<file path="config.mk">
export PLATFORM = asap7
export DESIGN_NAME = instr_sequencer
export DESIGN_NICKNAME = d
export VERILOG_FILES = /design/src/rtl/instr_sequencer.sv
export SDC_FILE = /design/constraint.sdc
export NUM_CORES = 1
export LEC_CHECK = 0
export BUFFER_PORTS_ARGS = -buffer_cell BUFx2_ASAP7_75t_R
export CAP_MARGIN = 20
export CORE_MARGIN = 2
export CORE_UTILIZATION = 58
export CORNER = TC
export DETAILED_ROUTE_END_ITERATION = 6
export PLACE_DENSITY = 0.95
export SYNTH_ARGS = -nofsm -noshare
export SYNTH_HDL_FRONTEND = slang
export SYNTH_SLANG_ARGS = --single-unit
</file>
<file path="constraint.sdc">
# times in ps, capacitances in fF
create_clock -name clk -period 837 [get_ports clk]
set_input_delay 167.4 -clock clk [delete_from_list [all_inputs] [get_ports clk]]
set_output_delay 167.4 -clock clk [all_outputs]
set_load 2 [all_outputs]
</file>
<file path="src/rtl/instr_sequencer.sv">
// Fetch/decode/execute/writeback sequencer for the 16-bit datapath.
// Owns pc and ir, resolves jumps/branches and counts retired instructions.
//
//   state  | meaning
//   -------+------------------------------------------------------------
//   IDLE   | waiting for run level or a step rising edge
//   FETCH  | pc stable, instr latched into ir at the end of the cycle
//   DECODE | opcode resolved; jumps/branches/NOPs retire here
//   EXEC   | alu_en strobe
//   WB     | wb_en strobe, ALU op retires
//   HALT   | halted until reset
module instr_sequencer #(
   parameter int PC_W  = 3,
   parameter int CNT_W = 16
) (
   input  logic             clk,
   input  logic             rst,
   input  logic             run,
   input  logic             step,
   input  logic [15:0]      instr,
   input  logic [2:0]       flags,
   output logic [PC_W-1:0]  pc,
   output logic [3:0]       state,
   output logic [15:0]      ir,
   output logic             alu_en,
   output logic             wb_en,
   output logic             halted,
   output logic [CNT_W-1:0] instr_count
);

   typedef enum logic [3:0] {
      S_IDLE   = 4'b0000,
      S_FETCH  = 4'b0001,
      S_DECODE = 4'b0010,
      S_EXEC   = 4'b0011,
      S_WB     = 4'b0100,
      S_HALT   = 4'b1111
   } state_t;

   state_t           st;
   logic             single;
   logic             step_q;
   logic [3:0]       opcode;
   logic [PC_W-1:0]  target;
   logic [PC_W-1:0]  pc_inc;
   logic             is_alu;
   logic             taken;
   logic             go_on;
   logic [CNT_W-1:0] count_next;
   logic             unused_carry;

   assign state        = st;
   assign opcode       = ir[15:12];
   assign target       = ir[PC_W-1:0];
   assign pc_inc       = pc + PC_W'(1);
   assign is_alu       = (opcode != 4'h0) && !opcode[3];
   assign taken        = (opcode == 4'h8) ||
                         ((opcode == 4'h9) && flags[1]) ||
                         ((opcode == 4'hA) && flags[2]);
   assign go_on        = run && !single;
   assign count_next   = (&instr_count) ? instr_count : instr_count + CNT_W'(1);
   // carry flag has no consumer among the current branch opcodes
   assign unused_carry = flags[0];

   always_ff @(posedge clk or posedge rst) begin
      if (rst) begin
         st          <= S_IDLE;
         pc          <= '0;
         ir          <= '0;
         alu_en      <= 1'b0;
         wb_en       <= 1'b0;
         halted      <= 1'b0;
         instr_count <= '0;
         single      <= 1'b0;
         step_q      <= 1'b0;
      end else begin
         step_q <= step;
         alu_en <= 1'b0;
         wb_en  <= 1'b0;
         case (st)
            S_IDLE: begin
               if (run) begin
                  st     <= S_FETCH;
                  single <= 1'b0;
               end else if (step && !step_q) begin
                  st     <= S_FETCH;
                  single <= 1'b1;
               end
            end
            S_FETCH: begin
               ir <= instr;
               st <= S_DECODE;
            end
            S_DECODE: begin
               if (opcode == 4'hF) begin
                  st     <= S_HALT;
                  halted <= 1'b1;
               end else if (is_alu) begin
                  st     <= S_EXEC;
                  alu_en <= 1'b1;
               end else begin
                  pc          <= taken ? target : pc_inc;
                  instr_count <= count_next;
                  st          <= go_on ? S_FETCH : S_IDLE;
               end
            end
            S_EXEC: begin
               st    <= S_WB;
               wb_en <= 1'b1;
            end
            S_WB: begin
               pc          <= pc_inc;
               instr_count <= count_next;
               st          <= go_on ? S_FETCH : S_IDLE;
            end
            S_HALT: begin
               halted <= 1'b1;
            end
            default: begin
               st <= S_IDLE;
            end
         endcase
      end
   end

endmodule

</file>
==> run summary, run 1 <==
Yosys top cell area share: 0.510
Clock buffer depth: 2
Die ar.: 132 um^2
Async set or reset register ratio after synthesis: 1.00
Residual DRC: 0
Die H: 11.5 um
Cell leakage power: 28.1 nW
Ant diodes: 0
Maximum achievable frequency: 2710 MHz
Routed len/inst: 1.70 um
Max FO, Critical Path: 7
Max-cap viol count: 0
CTS Root Cell: BUFx2
Post-CTS setup buffers: 0
Reg clk slew, reported paths: 42 ps
Die width: 11.5 um
PortBufs: 63
Worst vdd rail ir drop: 2040 uV
Worst-Skew Late Latency: 56 ps
DRT Pass-1 Iters: 2
Number of vias per cell: 6.15
Cts repair resizes: 0
# rows: 27
Sink Count: 44
FF+latch count, synth: 44
1st-iter DRT viols: 81
Initial Util: 0.602
Synth top area cells: DFFASRHQNx1 51%, NAND2x1 5.9%, INVx1 5.8%
Non-filler instance count after layout: 385
Slew Viols, Final: 0
Fillers: 290
Final GP Congestion: 0.566
Syn. warnings: 1
Crit-path max cell delay: 91 ps
Crit-path cells: INVx2 -> BUFx2
Synthesized area: 32.7 um^2
Startpoint types: register
Crit path capture type: output port
Most common cell in the synthesized netlist: DFFASRHQNx1
Final worst path period need: 369 ps
Hold_buf cts: 0
Global-route wire length before repair: 1.07 mm
Status: finished clean
Min-delay worst type: register to register
Worst-Margin Slew: 198 ps
Slowest CP cell: DFFASRHQNx1
Largest net degree at the start of global routing: 45
Top FF cell, synth: DFFASRHQNx1
Most instantiated cells after synthesis: 44 x DFFASRHQNx1, 43 x INVx1, 22 x NAND2x1
RSZ-0062 raised after global routing: no
Post-synthesis sequential area ratio: 0.510
I/O pin count: 65
Pwr Density: 7100 nW/um^2
Yosys top cell by area: DFFASRHQNx1
Psw: 121 uW
Final nets: 353
Sw Ratio: 0.412
Grt ovf: 0
Register share of total power: 0.373
Netlist cell types: 32
Overall Global Routing Usage: 0.0607
CTS tree: done
Clock buffer count from CTS: 5
Via count: 2367
Final period utilization: 0.441
Hold Violations, Final: 0
CTS H-tree lvls: 2
Placeable Area: 54.3 um^2
Final setup fails: 0
Synth-to-layout area growth: 26.1%
Post-Syn Area per Cell: 0.147 um^2
DP Wirelength: 522 um
WP data arrival: 202 ps
Worst Path Required: 670 ps
Combinational share of power: 0.515
Clock skew: 5.86 ps
Slew Limit Headroom: 0.382
WL final: 655 um
Final antenna-violating net count: 0
Internal power: 172 uW
Layout cell share with drive strength beyond 1: 0.356
Inst Count DP: 376
Vias in the first global route: 2183
Fin Setup TNS: 0 ps
Clock Power Share: 0.112
Mapped Cells: 222
Setup CP Type: register to output port
power groups by stage:
stage          Clock [mW]  Sequential (mW)  Combinational (mW)
2_1_floorplan           0            0.108               0.118
3_3_place_gp            0            0.110               0.146
3_5_place_dp            0            0.111               0.149
4_1_cts            0.0332            0.109               0.149
5_1_grt            0.0349            0.111               0.158
6_report           0.0329            0.109               0.151
critical path, delay by kind of cell (launching register included):
family / cells / cell delay (ps)
buffers and inverters: 2 / 56
flip-flops: 1 / 91
cell type report:
class                   instances  area (um^2)  share of cell area
inverters                      46         2.07              0.0502
well taps                      54         1.57              0.0382
multi-input cells             124         13.4               0.324
clock inverters                 2        0.160             0.00389
flip-flops and latches         44         16.7               0.404
clock buffers                   6        0.569              0.0138
repair buffers                 65         4.88               0.118
tie cells                      44         1.92              0.0467
layer usage:
metal / vias up / routed length, um / global-route usage / share of wire
M6: 0 / 0 / 0 / 0
M5: 2 / 39 / 0.0287 / 0.060
M4: 47 / 78 / 0.0327 / 0.12
M3: 154 / 321 / 0.119 / 0.49
M1: 879 / - / - / -
M2: 1285 / 216 / 0.118 / 0.33
M7: - / 0 / 0 / 0
per-stage QoR:
step                      hold WS [ps]  setup WS [ps]  power, mW  cell area (um^2)   util
after floorplan                   55.3            520      0.226              34.6      -
after global placement            56.5            498      0.256              40.3  0.742
after detailed placement          56.6            496      0.260              40.3  0.742
after CTS                         54.4            467      0.291              41.0  0.756
after global routing              56.5            459      0.305              41.2  0.759
final                             54.3            468      0.293              41.2  0.759
cells in the final DEF (no fill, tap or decap), types with 4 or more instances in the layout:
cell type,count
AND2x2,5
AND4x1,5
AO21x1,7
BUFx2,68
DFFASRHQNx1,44
INVx1,42
INVx2,4
NAND2x1,22
OA21x2,18
OAI21x1,5
OR2x2,8
OR3x1,7
OR4x1,13
TIEHIx1,44
XNOR2x1,10
registers in the layout (all words and copies together), names as in the netlist:
register,count
alu_en,1
halted,1
instr_count,16
ir,16
pc,3
single,1
state,4
step_q,1
wb_en,1
path summary, 6_finish.rpt:
check / startpoint / to / slack (ps) / cells after the start
setup / recovery: state[1]$_DFFE_PP0P_ / state[1] / 468 / 2
hold / removal: pc[2]$_DFFE_PP0P_ / pc[2]$_DFFE_PP0P_ / 54 / 1
setup reg to reg: state[2]$_DFFE_PP0P_ / instr_count[3]$_DFFE_PP0P_ / 528 / 6
hold reg to reg: pc[2]$_DFFE_PP0P_ / pc[2]$_DFFE_PP0P_ / 54 / 1
max in group asynchronous: rst / instr_count[4]$_DFFE_PP0P_ / 643 / 2
min in group asynchronous: rst / instr_count[5]$_DFFE_PP0P_ / 144 / 2
cells by family (layout without fill, tap and decap cells):
| group | after synthesis | in the layout | synth area share |
|---|---|---|---|
| buffers and inverters | 53 | 119 | 0.0794 |
| AND/OR/NAND/NOR | 72 | 72 | 0.213 |
| other | 1 | 44 | 0.00134 |
| AO/OA/AOI/OAI | 40 | 40 | 0.133 |
| XOR/XNOR | 12 | 12 | 0.0633 |
| flip-flops | 44 | 44 | 0.510 |
(Power assumes the default switching activity.)
==> run 2, diff against run 1 <==
Settings changed: CORE_UTILIZATION 58 to 54, PLACE_DENSITY 0.95 to 0.9.
Clock period 837 ps to 360 ps, I/O delays scaled along.
==> run 2 against run 1 <==
Against the previous run: combinational power increased by 130%; worst hold slack got worse by 43 ps; setup slack got worse by 430 ps; clock power increased by 130%; critical path type is now register to register.
==> run summary, run 2 (synthesized netlist as in run 1, its figures left out) <==
CTS Root Cell: BUFx2 (unchanged)
Worst Path Required: 398 ps (was 670 ps)
Maximum achievable frequency: 3110 MHz
Worst vdd rail ir drop: 4660 uV (was 2040 uV)
R2R depth: 6 (unchanged)
Setup CP Type: register to register (was register to output port)
M3 wire len: 329 um (was 321 um)
Vias in the first global route: 2109 (was 2183)
Clock buffer count from CTS: 5 (unchanged)
Final Instance Area: 41.2 um^2 (about the same)
Cell leakage power: 27.8 nW (was 28.1 nW)
Worst-Margin Slew: 186 ps (was 198 ps)
Final period utilization: 0.892
Commonest non-fill, non-tap cell in the layout: BUFx2 (unchanged)
R2R Setup Slk: 39 ps (was 528 ps)
Crit. Startpoint: state[2]$_DFFE_PP0P_ (was state[1]$_DFFE_PP0P_)
Commonest cells after routing, fill and taps aside: 68 x BUFx2, 44 x DFFASRHQNx1, 44 x TIEHIx1 (unchanged)
FF-to-FF Start: state[2]$_DFFE_PP0P_ (unchanged)
Cts repair resizes: 0 (unchanged)
Global-route wire length before repair: 1.07 mm (about the same)
Via count: 2326 (was 2367)
Final antenna-violating net count: 0 (unchanged)
Max FO, Critical Path: 16 (was 7)
Final GP Congestion: 0.582 (was 0.566)
Slew Viols, Final: 0 (unchanged)
Fin Setup TNS: 0 ps (unchanged)
Grt ovf: 0 (unchanged)
Clock buffer depth: 2 (unchanged)
Clock skew: 6.26 ps (was 5.86 ps)
Worst Setup EP: pc[2]$_DFFE_PP0P_ (was state[1])
DP Wirelength: 530 um (was 522 um)
Post-layout util: 0.705 (was 0.759)
PortBufs: 63 (unchanged)
# rows: 28 (was 27)
Max-cap viol count: 0 (unchanged)
Final setup fails: 0 (unchanged)
I/O pin count: 65 (unchanged)
DRT Pass-1 Iters: 4 (was 2)
Placeable Area: 58.4 um^2 (was 54.3 um^2)
Sink Count: 44 (unchanged)
CTS H-tree lvls: 2 (unchanged)
Hold Path Stages: 1 (unchanged)
Status: finished clean (unchanged)
Worst-Skew Late Latency: 57 ps (was 56 ps)
Placed inst area: 40.5 um^2 (was 40.3 um^2)
Crit path capture type: register (was output port)
WP data arrival: 359 ps (was 202 ps)
Wire length on M2: 222 um (was 216 um)
Min-delay worst type: input port to register (was register to register)
Final nets: 353 (unchanged)
Die width: 11.8 um (was 11.5 um)
Synth-to-layout area growth: 25.9% (was 26.1%)
Reg-to-Reg End: pc[2]$_DFFE_PP0P_ (was instr_count[3]$_DFFE_PP0P_)
Residual DRC: 0 (unchanged)
CTS tree: done (unchanged)
Die ar.: 139 um^2 (was 132 um^2)
Number of vias per cell: 6.01 (was 6.15)
Final worst path period need: 321 ps
Post-CTS setup buffers: 0 (unchanged)
Startpoint types: register (unchanged)
WL final: 679 um (was 655 um)
Largest net degree at the start of global routing: 45 (unchanged)
Overall Global Routing Usage: 0.0603 (was 0.0607)
Reg clk slew, reported paths: 43 ps (was 42 ps)
RSZ-0062 raised after global routing: no (unchanged)
Ant diodes: 0 (unchanged)
Initial Util: 0.560 (was 0.602)
Pwr Density: 16400 nW/um^2 (was 7100 nW/um^2)
Routed len/inst: 1.75 um (was 1.70 um)
Die H: 11.8 um (was 11.5 um)
Layout cell share with drive strength beyond 1: 0.356 (unchanged)
Total length of routed M4 wires: 90 um (was 78 um)
Slew Limit Headroom: 0.418 (was 0.382)
1st-iter DRT viols: 44 (was 81)
Hold Violations, Final: 0 (unchanged)
Hold_buf cts: 0 (unchanged)
[run 2: cell count changes in the layout (fill, tap and decap cells not counted)]
| cell | before | now |
|---|---|---|
| BUFx10 | 2 | 0 |
| INVx4 | 1 | 0 |
| BUFx3 | 1 | 2 |
| INVx5 | 0 | 1 |
| BUFx8 | 0 | 1 |
[run 2: critical path, cell delays in order (launching register included)]
cell and delay [ps]:
DFFASRHQNx1 85, AND3x4 43, OA211x2 39, AOI21x1 56
BUFx3 45, AOI21x1 14, OAI22x1 18
[run 2: area by class of cell]
class                      count  area (um^2)
clock buffer                   6        0.539
tap                           56         1.63
sequential                    44         16.7
clock inverter                 2        0.175
inverter                      46         2.07
tie                           44         1.92
timing repair buffer          65         4.77
multi-input combinational    124         13.4
fill                         310         17.2
[run 2: power breakdown]
group          internal [mW]  switching (mW)  total, mW
registers              0.201          0.0535      0.255
clock network         0.0265          0.0497     0.0762
logic                  0.167           0.179      0.346
total                  0.394           0.282      0.677
[run 2: through the flow]
stage | worst slack [ps] | instances | power (mW) | hold WS, ps
2_1_floorplan | 78.6 | 265 | 0.525 | 55.3
3_3_place_gp | 49.6 | 379 | 0.599 | 56.5
3_5_place_dp | 47.1 | 379 | 0.607 | 58.7
4_1_cts | 42.6 | 387 | 0.680 | 10.3
5_1_grt | 31.6 | 387 | 0.705 | 6.80
6_report | 38.8 | 387 | 0.677 | 10.8
[run 2: worst min-delay path by stage]
stage,start,to
2_1_floorplan,pc[2]$_DFFE_PP0P_,pc[2]$_DFFE_PP0P_
4_1_cts,step,step_q$_DFF_PP0_
3_3_place_gp,pc[2]$_DFFE_PP0P_,pc[2]$_DFFE_PP0P_
5_1_grt,step,step_q$_DFF_PP0_
6_report,step,step_q$_DFF_PP0_
3_5_place_dp,instr_count[15]$_DFFE_PP0P_,instr_count[15]$_DFFE_PP0P_
[run 2: routing by layer]
| metal | up-vias | part of all wire | global-route usage |
|---|---|---|---|
| M5 | 0 | 0.053 | 0.0215 |
| M7 | - | 0 | 0 |
| M4 | 40 | 0.13 | 0.0375 |
| M3 | 178 | 0.48 | 0.119 |
| M2 | 1232 | 0.33 | 0.118 |
| M6 | 0 | 0 | 0 |
| M1 | 876 | - | - |
